$ cat config.mk
export PLATFORM = ihp-sg13g2
export DESIGN_NAME = wash_sequencer_flat
export DESIGN_NICKNAME = d
export VERILOG_FILES = /design/src/rtl/wash_pkg.sv /design/src/rtl/wash_sequencer_if.sv /design/src/rtl/sec_tick.sv /design/src/rtl/wash_sequencer.sv /design/src/flat_wrapper.sv
export SDC_FILE = /design/constraint.sdc
export NUM_CORES = 1
export LEC_CHECK = 0
export BUFFER_PORTS_ARGS = -buffer_cell sg13g2_buf_2
export CORE_ASPECT_RATIO = 0.8
export CORE_MARGIN = 20
export CORE_UTILIZATION = 28
export CTS_BUF_LIST = sg13g2_buf_4 sg13g2_buf_8
export DETAILED_ROUTE_END_ITERATION = 12
export GPL_TIMING_DRIVEN = 0
export HOLD_SLACK_MARGIN = 0.02
export PLACE_DENSITY = 0.55
export SETUP_SLACK_MARGIN = 0.4
export SLEW_MARGIN = 20
export SYNTH_ARGS = -nofsm -noshare
export SYNTH_HDL_FRONTEND = slang
export SYNTH_SLANG_ARGS = --single-unit
$ cat constraint.sdc
create_clock -name clk -period 3.4 [get_ports clk]
set_input_delay 0.51 -clock clk [delete_from_list [all_inputs] [get_ports clk]]
set_output_delay 0.51 -clock clk [all_outputs]
set_load 0.1 [all_outputs]
$ cat src/rtl/wash_pkg.sv
// Shared types, codes and program timing for the wash sequencer.
// Durations live here so the top-level timing tables stay in one place.
package wash_pkg;

    typedef enum logic [1:0] {ST_IDLE, ST_RUN, ST_HOLD, ST_DONE} state_t;

    localparam logic [1:0] PH_SETUP = 2'd0;
    localparam logic [1:0] PH_WASH  = 2'd1;
    localparam logic [1:0] PH_RINSE = 2'd2;
    localparam logic [1:0] PH_SPIN  = 2'd3;

    localparam logic [2:0] ACT_ROTATE = 3'd0;
    localparam logic [2:0] ACT_STEW   = 3'd1;
    localparam logic [2:0] ACT_FILL   = 3'd2;
    localparam logic [2:0] ACT_DRAIN  = 3'd3;
    localparam logic [2:0] ACT_FSPIN  = 3'd4;
    localparam logic [2:0] ACT_RSPIN  = 3'd5;
    localparam logic [2:0] ACT_IDLE   = 3'd7;

    localparam logic [5:0] SPIN_S = 6'd20;

    // Mode 00 has no wash or rinse, so those durations are zero.
    function automatic logic [5:0] phase_dur(input logic [1:0] m, input logic [1:0] ph);
        logic [5:0] d;
        d = 6'd0;
        case (ph)
            PH_WASH:  case (m)
                          2'd1:    d = 6'd20;
                          2'd2:    d = 6'd30;
                          2'd3:    d = 6'd40;
                          default: d = 6'd0;
                      endcase
            PH_RINSE: case (m)
                          2'd1, 2'd2: d = 6'd20;
                          2'd3:       d = 6'd30;
                          default:    d = 6'd0;
                      endcase
            PH_SPIN:  d = SPIN_S;
            default:  d = 6'd0;
        endcase
        return d;
    endfunction

    function automatic logic [6:0] total(input logic [1:0] m);
        return {1'b0, phase_dur(m, PH_WASH)} + {1'b0, phase_dur(m, PH_RINSE)} + {1'b0, SPIN_S};
    endfunction

    // p is the pattern sub-counter: (s-4) mod 3 in wash, (s-4) mod 6 in spin.
    function automatic logic [2:0] act_of(input logic [1:0] ph, input logic [5:0] s, input logic [2:0] p);
        logic [2:0] a;
        a = ACT_IDLE;
        case (ph)
            PH_WASH:  a = (s < 6'd4) ? ACT_FILL  : ((p < 3'd2) ? ACT_ROTATE : ACT_STEW);
            PH_RINSE: a = (s < 6'd4) ? ACT_DRAIN : ((s < 6'd8) ? ACT_FILL : ACT_ROTATE);
            PH_SPIN:  a = (s < 6'd4) ? ACT_DRAIN : ((p < 3'd3) ? ACT_FSPIN : ACT_RSPIN);
            default:  a = ACT_IDLE;
        endcase
        return a;
    endfunction

endpackage

$ cat src/rtl/wash_sequencer_if.sv
// Button/switch inputs and display/light outputs of the wash sequencer.
interface wash_sequencer_if;
    logic       en;
    logic       start_p;
    logic       pause_p;
    logic [1:0] mode;
    logic       door_closed;
    logic [1:0] phase;
    logic [2:0] act;
    logic [6:0] remain;
    logic       running;
    logic       done;
    logic       buzz;

    modport master (output en, start_p, pause_p, mode, door_closed,
                    input  phase, act, remain, running, done, buzz);
    modport slave  (input  en, start_p, pause_p, mode, door_closed,
                    output phase, act, remain, running, done, buzz);
endinterface

$ cat src/rtl/sec_tick.sv
// One-second prescaler: counts only while cnt_en, holds otherwise, clears when power is off.
module sec_tick #(
    parameter int TICK_DIV = 100_000_000
) (
    input  logic clk,
    input  logic rst,
    input  logic en,
    input  logic cnt_en,
    output logic tick
);
    localparam int CW = (TICK_DIV > 1) ? $clog2(TICK_DIV) : 1;
    localparam logic [CW-1:0] LAST = CW'(TICK_DIV - 1);

    logic [CW-1:0] cnt;

    assign tick = en && cnt_en && (cnt == LAST);

    always_ff @(posedge clk or negedge rst) begin
        if (!rst)        cnt <= '0;
        else if (!en)    cnt <= '0;
        else if (cnt_en) cnt <= tick ? '0 : cnt + CW'(1);
    end
endmodule

$ cat src/rtl/wash_sequencer.sv
// Wash program sequencer: latches mode on start, walks wash/rinse/spin on the 1 s tick
// and emits one actuator code per second plus the remaining-seconds count.
module wash_sequencer
    import wash_pkg::*;
#(
    parameter int TICK_DIV = 100_000_000
) (
    input logic             clk,
    input logic             rst,
    wash_sequencer_if.slave bus
);
    state_t     state_q, state_d;
    logic [1:0] phase_q, phase_d;
    logic [2:0] act_q, act_d;
    logic [6:0] remain_q, remain_d;
    logic [5:0] s_q, s_d;
    logic [2:0] pat_q, pat_d;
    logic [1:0] mode_q, mode_d;
    logic       running_q, done_q, buzz_q, buzz_d;
    logic       tick;
    logic [2:0] pat_last;

    sec_tick #(.TICK_DIV(TICK_DIV)) u_tick (
        .clk    (clk),
        .rst    (rst),
        .en     (bus.en),
        .cnt_en (state_q == ST_RUN),
        .tick   (tick)
    );

    assign pat_last = (phase_q == PH_WASH) ? 3'd2 : 3'd5;

    always_ff @(posedge clk or negedge rst) begin
        if (!rst) begin
            state_q   <= ST_IDLE;
            phase_q   <= PH_SETUP;
            act_q     <= ACT_IDLE;
            remain_q  <= 7'd0;
            s_q       <= 6'd0;
            pat_q     <= 3'd0;
            mode_q    <= 2'd1;
            running_q <= 1'b0;
            done_q    <= 1'b0;
            buzz_q    <= 1'b0;
        end else begin
            state_q   <= state_d;
            phase_q   <= phase_d;
            act_q     <= act_d;
            remain_q  <= remain_d;
            s_q       <= s_d;
            pat_q     <= pat_d;
            mode_q    <= mode_d;
            running_q <= (state_d == ST_RUN);
            done_q    <= (state_d == ST_DONE);
            buzz_q    <= buzz_d;
        end
    end

    always_comb begin
        state_d  = state_q;
        phase_d  = phase_q;
        act_d    = act_q;
        remain_d = remain_q;
        s_d      = s_q;
        pat_d    = pat_q;
        mode_d   = mode_q;
        buzz_d   = 1'b0;
        if (!bus.en) begin
            state_d  = ST_IDLE;
            phase_d  = PH_SETUP;
            act_d    = ACT_IDLE;
            remain_d = 7'd0;
            s_d      = 6'd0;
            pat_d    = 3'd0;
        end else begin
            case (state_q)
                ST_IDLE: begin
                    phase_d  = PH_SETUP;
                    act_d    = ACT_IDLE;
                    remain_d = total(bus.mode);
                    if (bus.start_p && bus.door_closed) begin
                        mode_d  = bus.mode;
                        s_d     = 6'd0;
                        pat_d   = 3'd0;
                        phase_d = (bus.mode == 2'd0) ? PH_SPIN : PH_WASH;
                        act_d   = act_of(phase_d, 6'd0, 3'd0);
                        state_d = ST_RUN;
                    end
                end
                ST_RUN: begin
                    if (tick) begin
                        if (remain_q != 7'd0) remain_d = remain_q - 7'd1;
                        if (s_q + 6'd1 == phase_dur(mode_q, phase_q)) begin
                            s_d   = 6'd0;
                            pat_d = 3'd0;
                            if (phase_q == PH_SPIN) begin
                                state_d  = ST_DONE;
                                remain_d = 7'd0;
                                buzz_d   = 1'b1;
                            end else begin
                                phase_d = phase_q + 2'd1;
                            end
                        end else begin
                            s_d   = s_q + 6'd1;
                            pat_d = (s_q < 6'd4 || pat_q == pat_last) ? 3'd0 : pat_q + 3'd1;
                        end
                    end
                    act_d = act_of(phase_d, s_d, pat_d);
                    // A finishing tick wins over a pause or door event in the same cycle.
                    if (state_d == ST_DONE) begin
                        act_d = ACT_IDLE;
                    end else if (bus.pause_p || !bus.door_closed) begin
                        state_d = ST_HOLD;
                        act_d   = ACT_IDLE;
                    end
                end
                ST_HOLD: begin
                    act_d = ACT_IDLE;
                    if ((bus.start_p || bus.pause_p) && bus.door_closed) begin
                        state_d = ST_RUN;
                        act_d   = act_of(phase_q, s_q, pat_q);
                    end
                end
                ST_DONE: begin
                    phase_d  = PH_SPIN;
                    act_d    = ACT_IDLE;
                    remain_d = 7'd0;
                    if (bus.start_p) begin
                        state_d = ST_IDLE;
                        phase_d = PH_SETUP;
                    end
                end
                default: state_d = ST_IDLE;
            endcase
        end
    end

    assign bus.phase   = phase_q;
    assign bus.act     = act_q;
    assign bus.remain  = remain_q;
    assign bus.running = running_q;
    assign bus.done    = done_q;
    assign bus.buzz    = buzz_q;
endmodule
$ cat src/flat_wrapper.sv
// flat-port wrapper written by rule: the top's interface ports become plain ports
module wash_sequencer_flat import wash_pkg::*;
#(
    parameter int TICK_DIV = 100_000_000
)
  (clk, rst, bus_en, bus_start_p, bus_pause_p, bus_mode, bus_door_closed, bus_phase, bus_act, bus_remain, bus_running, bus_done, bus_buzz);
  wash_sequencer_if bus_i ();
  input logic clk;
  input logic rst;
  input wire logic [$bits(bus_i.en)-1:0] bus_en;
  input wire logic [$bits(bus_i.start_p)-1:0] bus_start_p;
  input wire logic [$bits(bus_i.pause_p)-1:0] bus_pause_p;
  input wire logic [$bits(bus_i.mode)-1:0] bus_mode;
  input wire logic [$bits(bus_i.door_closed)-1:0] bus_door_closed;
  output wire logic [$bits(bus_i.phase)-1:0] bus_phase;
  output wire logic [$bits(bus_i.act)-1:0] bus_act;
  output wire logic [$bits(bus_i.remain)-1:0] bus_remain;
  output wire logic [$bits(bus_i.running)-1:0] bus_running;
  output wire logic [$bits(bus_i.done)-1:0] bus_done;
  output wire logic [$bits(bus_i.buzz)-1:0] bus_buzz;
  assign bus_i.en = bus_en;
  assign bus_i.start_p = bus_start_p;
  assign bus_i.pause_p = bus_pause_p;
  assign bus_i.mode = bus_mode;
  assign bus_i.door_closed = bus_door_closed;
  assign bus_phase = bus_i.phase;
  assign bus_act = bus_i.act;
  assign bus_remain = bus_i.remain;
  assign bus_running = bus_i.running;
  assign bus_done = bus_i.done;
  assign bus_buzz = bus_i.buzz;
  wash_sequencer #(.TICK_DIV(TICK_DIV)) u_core (.clk(clk), .rst(rst), .bus(bus_i));
endmodule
# == After elaboration in Yosys (flattened, before gate mapping) ==
# Cells that the tools add are included.
# W data, S select, Z words.
# op_classes
eq_ne,29
muxes,85
add_sub_neg,7
n_lt_le_gt_ge,8
n_reduce_logical,17
# ops
cell,n
$mux W27,3
$mux W6,13
$mux W3,19
$pmux W6 S3,3
$mux W2,22
$mux W7,5
$eq A2 B2 Y1 const B,14
$add A27 B1 Y27 const B,1
$eq A27 B27 Y1 const B,1
$pmux W7 S3,1
$pmux W5 S2,2
$pmux W3 S3,2
$eq A2 B1 Y1 const B,7
$lt A3 B2 Y1 const B,4
$lt A6 B3 Y1 const B,2
$lt A6 B4 Y1 const B,2
$pmux W3 S2,2
$pmux W3 S4,1
$pmux W6 S2,1
$mux W1,9
$pmux W2 S4,1
$add A6 B6 Y7,1
$add A7 B5 Y7 const B,1
$reduce_bool A7 Y1,1
other kinds (18),28
# totals
ff_bits,55
in_bits,8
out_inout_bits,15
wordCells,157

# == Longest topological paths before layout ==
# Gate-level depths: netlist of run 1.
# depth
ltp_word,20
ltp_mapped,12
depth_no_buf,9

# == Hierarchy ==
# From an unflattened synthesis of run 1, not the netlist that was laid out.
# unflattened
cells_unflattened,452
area_unflattened_um2,6428.0
# modules_own_cells
module,seq_area_each_um2,cells_each,instances,area_per_inst_um2
wash_sequencer,1371.7,278,1,3697.4
sec_tick,1322.7,174,1,2730.6

# == Worst setup path after synthesis of run 1 ==
# No wires, ideal clock.
# synth_path
path_kind,reg-to-reg
start,"register u_core.phase_q[1], in the netlist u_core.bus.phase[1]"
end,"register u_core.act_q[0], in the netlist u_core.bus.act[0]"
path_slack_ps,1526
n_path_buf,3
stages_incl_launch_ff,12
period_less_slack_ps,1874
arrival_ps,1735
t_required_ps,3261
setup_ps,139
cell_sequence,dfrbpq_1 buf_8 nand2b_2 nor3_1 or4_1 a21o_1 buf_4 o21ai_1 buf_4 a22oi_1 mux2_1 a221oi_1
# synth_via
elab_chain_cells,18
word_cells_on_any_way,50
cone_classes,add/sub (1); order compare (3); eq/ne (9); mux (36); reduce/logical (1)
# synth_rtl
element,line,rtl
"start, declared",wash_sequencer.sv:13,"logic [1:0] phase_q, phase_d;"
"start signal, assigned",wash_sequencer.sv:47,phase_q <= phase_d;
"$eq A2 B2 Y1, or another cell as far along","wash_pkg.sv:26, wash_pkg.sv:52, wash_sequencer.sv:96",
$pmux W6 S3,wash_pkg.sv:26,case (ph)
$mux W6,wash_sequencer.sv:91,if (tick) begin
$mux W6,wash_sequencer.sv:76,case (state_q)
$mux W6,wash_sequencer.sv:68,if (!bus.en) begin
$eq A6 B6 Y1,wash_sequencer.sv:93,"if (s_q + 6'd1 == phase_dur(mode_q, phase_q)) begin"
$mux W3,wash_sequencer.sv:93,
$mux W3,wash_sequencer.sv:91,
[... 2 more ...],-,
"$lt A3 B2 Y1, on equally long branches","wash_pkg.sv:55, wash_pkg.sv:53",
"$mux W1, on equally long branches","wash_pkg.sv:55, wash_pkg.sv:53",
"$mux W3, on equally long branches","wash_pkg.sv:55, wash_pkg.sv:53",
$pmux W3 S3,wash_pkg.sv:52,case (ph)
$mux W3,wash_sequencer.sv:112,end else if (bus.pause_p || !bus.door_closed) begin
$mux W3,wash_sequencer.sv:110,if (state_d == ST_DONE) begin
$pmux W3 S4 (*),wash_sequencer.sv:76,
$mux W3 (*),wash_sequencer.sv:68,
"end signal, assigned",wash_sequencer.sv:48,act_q <= act_d;
"end, declared",wash_sequencer.sv:14,"logic [2:0] act_q, act_d;"
# Mark *: on every way between the ends. The rest lies on a longest branch, timed or not. The select of a mux whose other input is x is not followed.
# A chain may end at the register's enable or synchronous reset.

# == Final worst setup path of run 1 ==
# layout_path
start,input port bus_en
end,"register u_core.remain_q[5], in the netlist u_core.bus.remain[5]"
# layout_via
elab_chain_cells,4
word_cells_on_any_way,6
cone_classes,eq/ne (2); mux (1); reduce/logical (3)
# layout_rtl
element,line,rtl
"start, declared",flat_wrapper.sv:10,input wire logic [$bits(bus_i.en)-1:0] bus_en;
$logic_and A1 B1 Y1 (2 in a row),sec_tick.sv:16,assign tick = en && cnt_en && (cnt == LAST);
$ne A3 B2 Y1 (no line),-,
$reduce_and A2 Y1 (no line),-,
"end signal, assigned",wash_sequencer.sv:49,remain_q <= remain_d;
"end, declared",wash_sequencer.sv:15,"logic [6:0] remain_q, remain_d;"
# Parallel ways exist; a longest one is shown, timed or not.

==> results of run 1 <==
-- how the worst max path moves through the flow --
stage	end	slack [ns]	cells after the start
final	u_core.bus.remain[5]$_DFFE_PN0P_	1.09	12
after global routing	u_core.bus.remain[5]$_DFFE_PN0P_	0.98	12
after CTS	u_core.bus.remain[5]$_DFFE_PN0P_	1.17	12
after detailed placement	u_core.bus.remain[5]$_DFFE_PN0P_	0.98	12
after global placement	u_core.bus.act[0]$_DFF_PN1_	1.27	9
after floorplan	u_core.bus.act[0]$_DFF_PN1_	1.53	11
-- worst reg2reg max path, stage by stage, from the launching register on --
cell	delay, ns
sg13g2_dfrbpq_1	0.24
sg13g2_buf_8	0.10
sg13g2_buf_1	0.16
sg13g2_nand2b_2	0.17
sg13g2_nor3_1	0.07
sg13g2_or4_1	0.21
sg13g2_a21o_1	0.13
sg13g2_buf_4	0.09
sg13g2_o21ai_1	0.11
sg13g2_buf_4	0.13
sg13g2_a22oi_1	0.09
sg13g2_mux2_1	0.14
sg13g2_a221oi_1	0.20
-- flip-flops by register name, summed over array words and instances, names as in the netlist --
signal,cells
u_core.u_tick.cnt,27
u_core.bus.remain,7
u_core.s_q,6
u_core.bus.act,3
u_core.pat_q,3
u_core.bus.phase,2
u_core.mode_q,2
u_core.state_q,2
u_core.bus.buzz,1
u_core.bus.done,1
u_core.bus.running,1
-- kinds of logic (layout without fill, tap and decap cells) --
family,after synthesis,after routing,share of synthesized area
multiplexers,7,7,0.0192
buffers and inverters,53,106,0.0654
XOR/XNOR,21,21,0.0462
AND/OR/NAND/NOR,226,226,0.319
flip-flops,55,55,0.408
AO/OA/AOI/OAI,98,98,0.142
-- cell type report --
class                   instances  area [um2]  area share
multi-input cells             352        3480       0.485
flip-flops and latches         55        2690       0.376
repair buffers                 43         347      0.0483
plain buffers                  30         307      0.0428
clock buffers                   9         212      0.0296
inverters                      23         125      0.0175
clock inverters                 1        5.44    0.000759
-- metrics by stage --
step / setup WS [ns] / instances / util / power, mW
floorplan: 1.53 / 460 / - / 1.02
global placement: 1.27 / 479 / 0.299 / 1.06
detailed placement: 0.980 / 503 / 0.307 / 1.07
CTS: 1.17 / 513 / 0.316 / 1.43
global route: 0.980 / 513 / 0.316 / 1.46
finish: 1.09 / 513 / 0.316 / 1.42
-- layout by cell type (no fill, tap or decap), types with 9 or more instances in the layout --
cell / n
sg13g2_dfrbpq_1: 55
sg13g2_o21ai_1: 52
sg13g2_nor2_1: 47
sg13g2_nand2_1: 44
sg13g2_buf_1: 39
sg13g2_a21oi_1: 29
sg13g2_buf_2: 26
sg13g2_inv_1: 24
sg13g2_nand3_1: 23
sg13g2_nor3_1: 19
sg13g2_nand4_1: 13
sg13g2_xor2_1: 13
sg13g2_buf_8: 11
sg13g2_nand2b_1: 10
sg13g2_and2_1: 9
sg13g2_or2_1: 9
-- power breakdown --
group,internal (mW),switching [mW]
combinational,0.0455,0.102
clock,0.196,0.159
sequential,0.901,0.0116
-- layer usage --
metal	up-vias	part of all wire	track usage
Metal5	-	0	0
Metal4	0	0.019	0
Metal3	65	0.52	0.0946
Metal2	1564	0.46	0.107
Metal1	1727	-	-
==> run_summary.xml, run 1 <==
<?xml version="1.0" encoding="UTF-8"?>
<metrics>
  <group name="status">
    <metric name="status" unit="">completed</metric>
  </group>
  <group name="placement">
    <metric name="place.port_buffers" unit="">19</metric>
    <metric name="gp_congestion" unit="">0.501</metric>
    <metric name="dp.final_hpwl" unit="um">10600</metric>
    <metric name="dpl_cell_area" unit="um2">6950</metric>
  </group>
  <group name="cells_and_area">
    <metric name="insertedDiodeCount" unit="">0</metric>
    <metric name="layout-drive-gt1-share" unit="">0.131</metric>
    <metric name="num-fill-cells" unit="">1532</metric>
    <metric name="synthToLayoutAreaGrowth" unit="%">8.54</metric>
    <metric name="summed_area_of_non_filler_cells_in_the_final_layout" unit="um2">7170</metric>
    <metric name="finalNetCount" unit="">522</metric>
  </group>
  <group name="timing">
    <metric name="rsz0062_at_grt" unit="">false</metric>
    <metric name="max_slew.worst_pin.slew" unit="ns">0.429</metric>
    <metric name="fin_skew" unit="ns">0.00404</metric>
    <metric name="timing.final.setup_violations" unit="">0</metric>
    <metric name="fanout_violations" unit="">0</metric>
    <metric name="final_max_slew_viol_count" unit="">0</metric>
    <metric name="fin_worst_hold_slack" unit="ns">0.308</metric>
    <metric name="max_clock_freq" unit="GHz">0.434</metric>
    <metric name="period_share" unit="">0.678</metric>
    <metric name="min_tclk_post_route" unit="ns">2.31</metric>
    <metric name="setup_total_negative_slack" unit="ns">0</metric>
    <metric name="max_slew_margin" unit="">0.829</metric>
    <metric name="hold_violations" unit="">0</metric>
  </group>
  <group name="drt">
    <metric name="detailedRoute.firstIterationViolations" unit="">116</metric>
    <metric name="drt-total-wl" unit="um">13700</metric>
    <metric name="detail-route-antenna-nets" unit="">0</metric>
    <metric name="detailroute.via_count" unit="">3356</metric>
    <metric name="remaining_drc_errors" unit="">0</metric>
    <metric name="route.metal3.wl" unit="um">7140</metric>
    <metric name="post_route_metal2_wirelength" unit="um">6250</metric>
    <metric name="wire_per_inst" unit="um">26.6</metric>
    <metric name="route.detailed.vias_per_inst" unit="">6.54</metric>
    <metric name="first_pass_iters" unit="">4</metric>
    <metric name="wl_metal4" unit="um">260</metric>
  </group>
  <group name="critical_path">
    <metric name="critPathTopFamily" unit="">simple AND/OR/NAND/NOR gates</metric>
    <metric name="delay_of_the_slowest_cell_on_the_worst_path" unit="ns">0.34</metric>
    <metric name="timing.critical_path.arrival" unit="ns">2.35</metric>
    <metric name="critical_path_required" unit="ns">3.45</metric>
    <metric name="critical_path_peak_fanout" unit="">8</metric>
    <metric name="critical_path_s_most_frequent_cell" unit="">sg13g2_buf_1</metric>
    <metric name="cp_num_buf_inv" unit="">6</metric>
    <metric name="critical_path.reg2reg.endpoint" unit="">u_core.bus.act[0]$_DFF_PN1_</metric>
    <metric name="worstPathCellList" unit="">buf_2, buf_1, inv_1, buf_1, nor3_1, nand2_2, nand2_2, buf_4, buf_1, nor4_2, nand2b_1, nand4_1</metric>
    <metric name="worst_r2r_path_cells" unit="">12</metric>
    <metric name="setup.reg_to_reg.worst_slack" unit="ns">1.40</metric>
    <metric name="start_kind" unit="">input port</metric>
    <metric name="worst-setup-path-type" unit="">in2reg</metric>
    <metric name="setup.worst_path.end_class" unit="">flop</metric>
    <metric name="reg2reg_from" unit="">u_core.bus.phase[1]$_DFFE_PN0P_</metric>
    <metric name="critical_path.slowest_cell" unit="">sg13g2_nor3_1</metric>
    <metric name="critical_path.startpoint" unit="">bus_en</metric>
  </group>
  <group name="floorplan">
    <metric name="core_box_area" unit="um2">22700</metric>
    <metric name="die-area" unit="um2">37500</metric>
    <metric name="die_width" unit="um">212</metric>
    <metric name="num_rows" unit="">35</metric>
    <metric name="io_pins" unit="">23</metric>
    <metric name="initial_core_util" unit="">0.291</metric>
    <metric name="num_tap_cells" unit="">0</metric>
    <metric name="die_h" unit="um">177</metric>
  </group>
  <group name="clock_network">
    <metric name="ctsLongestPathBuffers" unit="">2</metric>
    <metric name="tritoncts_clock_tree" unit="">built</metric>
    <metric name="cts_root_buf" unit="">sg13g2_buf_8</metric>
    <metric name="clock-sinks" unit="">55</metric>
    <metric name="insertion_delay" unit="ns">0.18</metric>
    <metric name="cts-htree-levels" unit="">3</metric>
    <metric name="cts-resized-gates" unit="">0</metric>
    <metric name="post_cts.repair.setup_buffers" unit="">0</metric>
    <metric name="cts_inserted_buffers" unit="">9</metric>
    <metric name="worst_setup_hold_path_clk_slew" unit="ns">0.03</metric>
    <metric name="cts_hold_repair.buffers" unit="">0</metric>
  </group>
  <group name="power_and_ir_drop">
    <metric name="pwr_density_cell" unit="nW/um2">197</metric>
    <metric name="worst_ir_drop_vdd" unit="mV">3.75</metric>
    <metric name="power.leakage" unit="nW">990</metric>
  </group>
  <group name="min_path">
    <metric name="min_path_cells" unit="">2</metric>
    <metric name="min_delay_worst_endpoint" unit="">u_core.u_tick.cnt[21]$_DFFE_PN0P_</metric>
    <metric name="min-delay-start" unit="">u_core.u_tick.cnt[21]$_DFFE_PN0P_</metric>
    <metric name="min_path_type" unit="">reg2reg</metric>
  </group>
  <group name="global_route">
    <metric name="number_of_antenna_violations_at_the_first_check_in_global_routing" unit="">0</metric>
    <metric name="grt.total_usage" unit="">0.0501</metric>
    <metric name="grt_remaining_overflow" unit="">0</metric>
    <metric name="grt_pass1_vias" unit="">3518</metric>
    <metric name="grt_start_max_net_pins" unit="">9</metric>
    <metric name="wire_length_of_the_first_global_routing_pass" unit="um">21800</metric>
  </group>
  <group name="synthesis">
    <metric name="post-synth-top-area-fraction" unit="">0.408</metric>
    <metric name="area_leader_netlist" unit="">sg13g2_dfrbpq_1</metric>
    <metric name="synthesis.area" unit="um2">6600</metric>
    <metric name="synth.lib_cells_used.distinct" unit="">35</metric>
    <metric name="ys_top_cells_by_area" unit="">sg13g2_dfrbpq_1 (41%), sg13g2_o21ai_1 (7.1%), sg13g2_nor2_1 (5.2%)</metric>
    <metric name="netlist_top_cells_count" unit="">sg13g2_dfrbpq_1 (55), sg13g2_o21ai_1 (52), sg13g2_nor2_1 (47), sg13g2_nand2_1 (44), sg13g2_a21oi_1 (29)</metric>
    <metric name="postSynthCellCount" unit="">460</metric>
    <metric name="synth_area_per_cell" unit="um2">14.4</metric>
    <metric name="synthMostInstantiatedCell" unit="">sg13g2_dfrbpq_1</metric>
    <metric name="post_syn_nets" unit="">468</metric>
    <metric name="yosysWarningCount" unit="">1</metric>
    <metric name="synth_top_flop_cell" unit="">sg13g2_dfrbpq_1</metric>
    <metric name="synthesized_flop_and_latch_total" unit="">55</metric>
    <metric name="synth-seq-area-share" unit="">0.408</metric>
  </group>
  <group name="run">
    <metric name="cap_violations" unit="">0</metric>
  </group>
</metrics>
Power figures use the tool's default switching activity.
==> inputs of run 2 (changes only) <==
ABC_AREA = 1   (was default)
clock period = 2.2 ns   (was 3.4 ns; I/O delays follow)
==> run 2 against run 1 <==
Area after synthesis shrank 8.8%. Largest cell class unchanged. Hold slack lost 0.018 ns. Wire length grew 0.47%. Highest routed layer unchanged. Critical path type is now reg2reg.
==> run_summary.xml, run 2 <==
<?xml version="1.0" encoding="UTF-8"?>
<metrics>
  <group name="timing">
    <metric name="fin_worst_hold_slack" unit="ns">0.290</metric>
    <metric name="min_tclk_post_route" unit="ns">2.10</metric>
    <metric name="timing.final.setup_violations" unit="">0</metric>
    <metric name="fin_skew" unit="ns">0.00370</metric>
    <metric name="fanout_violations" unit="">0</metric>
    <metric name="setup_total_negative_slack" unit="ns">0</metric>
    <metric name="rsz0062_at_grt" unit="">true</metric>
    <metric name="max_slew.worst_pin.slew" unit="ns">0.265</metric>
    <metric name="hold_violations" unit="">0</metric>
    <metric name="max_slew_margin" unit="">0.894</metric>
    <metric name="period_share" unit="">0.953</metric>
    <metric name="max_clock_freq" unit="GHz">0.477</metric>
    <metric name="final_max_slew_viol_count" unit="">0</metric>
  </group>
  <group name="cells_and_area">
    <metric name="most_frequent_cells_in_the_layout" unit="">sg13g2_buf_1 (85), sg13g2_nand2_1 (67), sg13g2_inv_1 (66)</metric>
    <metric name="num-fill-cells" unit="">1353</metric>
    <metric name="layout.cells.most_common" unit="">sg13g2_buf_1</metric>
    <metric name="finalNetCount" unit="">593</metric>
    <metric name="register_area" unit="um2">2710</metric>
    <metric name="layout-drive-gt1-share" unit="">0.215</metric>
    <metric name="max_reg_flops" unit="">27</metric>
    <metric name="synthToLayoutAreaGrowth" unit="%">23.5</metric>
    <metric name="insertedDiodeCount" unit="">0</metric>
    <metric name="multi_input_area" unit="um2">3040</metric>
    <metric name="top_register" unit="">u_core.u_tick.cnt</metric>
  </group>
  <group name="drt">
    <metric name="route.metal3.wl" unit="um">6250</metric>
    <metric name="route.detailed.vias_per_inst" unit="">6.03</metric>
    <metric name="post_route_metal2_wirelength" unit="um">6880</metric>
    <metric name="detailroute.via_count" unit="">3559</metric>
    <metric name="wire_per_inst" unit="um">23.2</metric>
    <metric name="drt-total-wl" unit="um">13700</metric>
    <metric name="first_pass_iters" unit="">4</metric>
    <metric name="detailedRoute.firstIterationViolations" unit="">199</metric>
    <metric name="remaining_drc_errors" unit="">0</metric>
    <metric name="wl_metal4" unit="um">591</metric>
    <metric name="detail-route-antenna-nets" unit="">0</metric>
  </group>
  <group name="clock_network">
    <metric name="ctsLongestPathBuffers" unit="">2</metric>
    <metric name="tritoncts_clock_tree" unit="">built</metric>
    <metric name="clock-sinks" unit="">55</metric>
    <metric name="cts_root_buf" unit="">sg13g2_buf_8</metric>
    <metric name="cts-htree-levels" unit="">3</metric>
    <metric name="cts_hold_repair.buffers" unit="">0</metric>
    <metric name="worst_setup_hold_path_clk_slew" unit="ns">0.03</metric>
    <metric name="cts_inserted_buffers" unit="">9</metric>
    <metric name="insertion_delay" unit="ns">0.18</metric>
  </group>
  <group name="global_route">
    <metric name="grt_use_metal2" unit="">0.126</metric>
    <metric name="gr-usage-metal3" unit="">0.0874</metric>
    <metric name="grt_busiest_layer" unit="">Metal2</metric>
    <metric name="grt.total_usage" unit="">0.0522</metric>
    <metric name="gr-usage-metal4" unit="">0</metric>
    <metric name="grt_remaining_overflow" unit="">0</metric>
    <metric name="grt_start_max_net_pins" unit="">9</metric>
    <metric name="wire_length_of_the_first_global_routing_pass" unit="um">21000</metric>
    <metric name="grt_pass1_vias" unit="">3408</metric>
    <metric name="number_of_antenna_violations_at_the_first_check_in_global_routing" unit="">0</metric>
  </group>
  <group name="floorplan">
    <metric name="die_width" unit="um">204</metric>
    <metric name="num_rows" unit="">33</metric>
    <metric name="die-area" unit="um2">34900</metric>
    <metric name="initial_core_util" unit="">0.295</metric>
    <metric name="die_h" unit="um">171</metric>
    <metric name="io_pins" unit="">23</metric>
    <metric name="core_box_area" unit="um2">20400</metric>
    <metric name="num_tap_cells" unit="">0</metric>
  </group>
  <group name="synthesis">
    <metric name="synth-seq-area-share" unit="">0.447</metric>
    <metric name="area_leader_netlist" unit="">sg13g2_dfrbpq_1</metric>
    <metric name="synth_top_flop_cell" unit="">sg13g2_dfrbpq_1</metric>
    <metric name="synth.lib_cells_used.distinct" unit="">28</metric>
    <metric name="post-synth-top-area-fraction" unit="">0.447</metric>
    <metric name="netlist_top_cells_count" unit="">sg13g2_nand2_1 (82), sg13g2_inv_1 (67), sg13g2_dfrbpq_1 (55), sg13g2_nor2_1 (48), sg13g2_o21ai_1 (44)</metric>
    <metric name="synth_area_per_cell" unit="um2">13.2</metric>
    <metric name="postSynthCellCount" unit="">455</metric>
    <metric name="synthMostInstantiatedCell" unit="">sg13g2_nand2_1</metric>
    <metric name="yosysWarningCount" unit="">1</metric>
    <metric name="ys_top_cells_by_area" unit="">sg13g2_dfrbpq_1 (45%), sg13g2_nand2_1 (9.9%), sg13g2_o21ai_1 (6.6%)</metric>
    <metric name="synthesized_flop_and_latch_total" unit="">55</metric>
    <metric name="post_syn_nets" unit="">463</metric>
    <metric name="synthesis.area" unit="um2">6020</metric>
  </group>
  <group name="critical_path">
    <metric name="critical_path_required" unit="ns">2.26</metric>
    <metric name="setup.worst_path.end_class" unit="">flop</metric>
    <metric name="timing.critical_path.arrival" unit="ns">2.16</metric>
    <metric name="worst-setup-path-type" unit="">reg2reg</metric>
    <metric name="start_kind" unit="">flop</metric>
    <metric name="critical_path_peak_fanout" unit="">2</metric>
  </group>
  <group name="placement">
    <metric name="gp_congestion" unit="">0.468</metric>
    <metric name="dp.final_hpwl" unit="um">9410</metric>
    <metric name="place.port_buffers" unit="">22</metric>
  </group>
  <group name="power_and_ir_drop">
    <metric name="worst_ir_drop_vdd" unit="mV">6.29</metric>
    <metric name="power.leakage" unit="nW">838</metric>
    <metric name="pwr_density_cell" unit="nW/um2">306</metric>
  </group>
  <group name="min_path">
    <metric name="min_path_type" unit="">reg2reg</metric>
  </group>
  <group name="status">
    <metric name="status" unit="">completed</metric>
  </group>
  <group name="run">
    <metric name="cap_violations" unit="">0</metric>
  </group>
</metrics>
-- run 2: layout make-up --
| class | count | area share |
|---|---|---|
| clock inverters | 7 | 0.00512 |
| plain buffers | 4 | 0.00610 |
| flip-flops and latches | 55 | 0.365 |
| multi-input cells | 325 | 0.409 |
| clock buffers | 9 | 0.0286 |
| inverters | 71 | 0.0569 |
| repair buffers | 119 | 0.130 |
-- run 2: path summary, 6_finish.rpt --
check                                                    end  cells past startpoint                         startpoint  slack, ns
max in group asynchronous        u_core.pat_q[1]$_DFFE_PN0P_                      3                                rst       1.28
hold / removal             u_core.u_tick.cnt[23]$_DFFE_PN0P_                      2  u_core.u_tick.cnt[23]$_DFFE_PN0P_       0.29
hold reg to reg            u_core.u_tick.cnt[23]$_DFFE_PN0P_                      2  u_core.u_tick.cnt[23]$_DFFE_PN0P_       0.29
setup / recovery                 u_core.bus.act[0]$_DFF_PN1_                     26        u_core.state_q[0]$_DFF_PN0_       0.10
setup reg to reg                 u_core.bus.act[0]$_DFF_PN1_                     26        u_core.state_q[0]$_DFF_PN0_       0.10
min in group asynchronous          u_core.s_q[0]$_DFFE_PN0P_                      2                                rst       0.61
-- run 2: critical path: stages, from the launching register on --
cell and delay (ns):
sg13g2_dfrbpq_2 0.20, sg13g2_inv_4 0.03, sg13g2_nor2_2 0.06, sg13g2_buf_1 0.08, sg13g2_buf_1 0.07, sg13g2_buf_1 0.07
sg13g2_buf_1 0.06, sg13g2_buf_1 0.07, sg13g2_buf_1 0.08, sg13g2_buf_2 0.08, sg13g2_buf_2 0.07, sg13g2_buf_1 0.07
sg13g2_buf_1 0.07, sg13g2_buf_1 0.08, sg13g2_buf_1 0.08, sg13g2_buf_2 0.07, sg13g2_buf_2 0.07, sg13g2_buf_1 0.06
sg13g2_buf_2 0.07, sg13g2_buf_1 0.07, sg13g2_buf_1 0.07, sg13g2_buf_1 0.07, sg13g2_buf_1 0.06, sg13g2_buf_1 0.06
sg13g2_buf_1 0.07, sg13g2_buf_2 0.09, sg13g2_a21oi_2 0.06
-- run 2: repair_timing --
item	4_1_cts	5_1_grt
pin swaps	19	37
endpoints found under the hold margin	0	0
setup buffers	47	34
gates resized for setup	21	49
endpoints found under the setup margin	40	32
-- run 2: stage by stage --
stage                     setup WS (ns)  area, um2  power, mW  instances   util
after CTS                         0.380       7030       2.27        556  0.344
final                             0.104       7440       2.28        590  0.364
after global routing            -0.0369       7440       2.36        590  0.364
after global placement          -0.0512       6230       1.67        477  0.305
after detailed placement         -0.216       6340       1.67        493  0.311
after floorplan                   0.469       6030       1.60        455      -
-- run 2: metal layers --
metal	up-vias	share of wire
Metal1	1810	-
Metal2	1623	0.50
Metal3	126	0.46
Metal4	0	0.043
Metal5	-	0
-- run 2: cell families after synthesis --
| family | count (synthesis) | share of synthesized area |
|---|---|---|
| and+or+nand+nor | 229 | 0.321 |
| buffers and inverters | 75 | 0.0726 |
| DFF | 55 | 0.447 |
| AOI/OAI and AO/OA | 89 | 0.142 |
| xor gates and xnor gates | 7 | 0.0169 |
-- run 2: power by group --
group | total [mW] | internal (mW) | switching [mW]
clock | 0.572 | 0.311 | 0.261
sequential | 1.43 | 1.41 | 0.0203
combinational | 0.277 | 0.0797 | 0.197
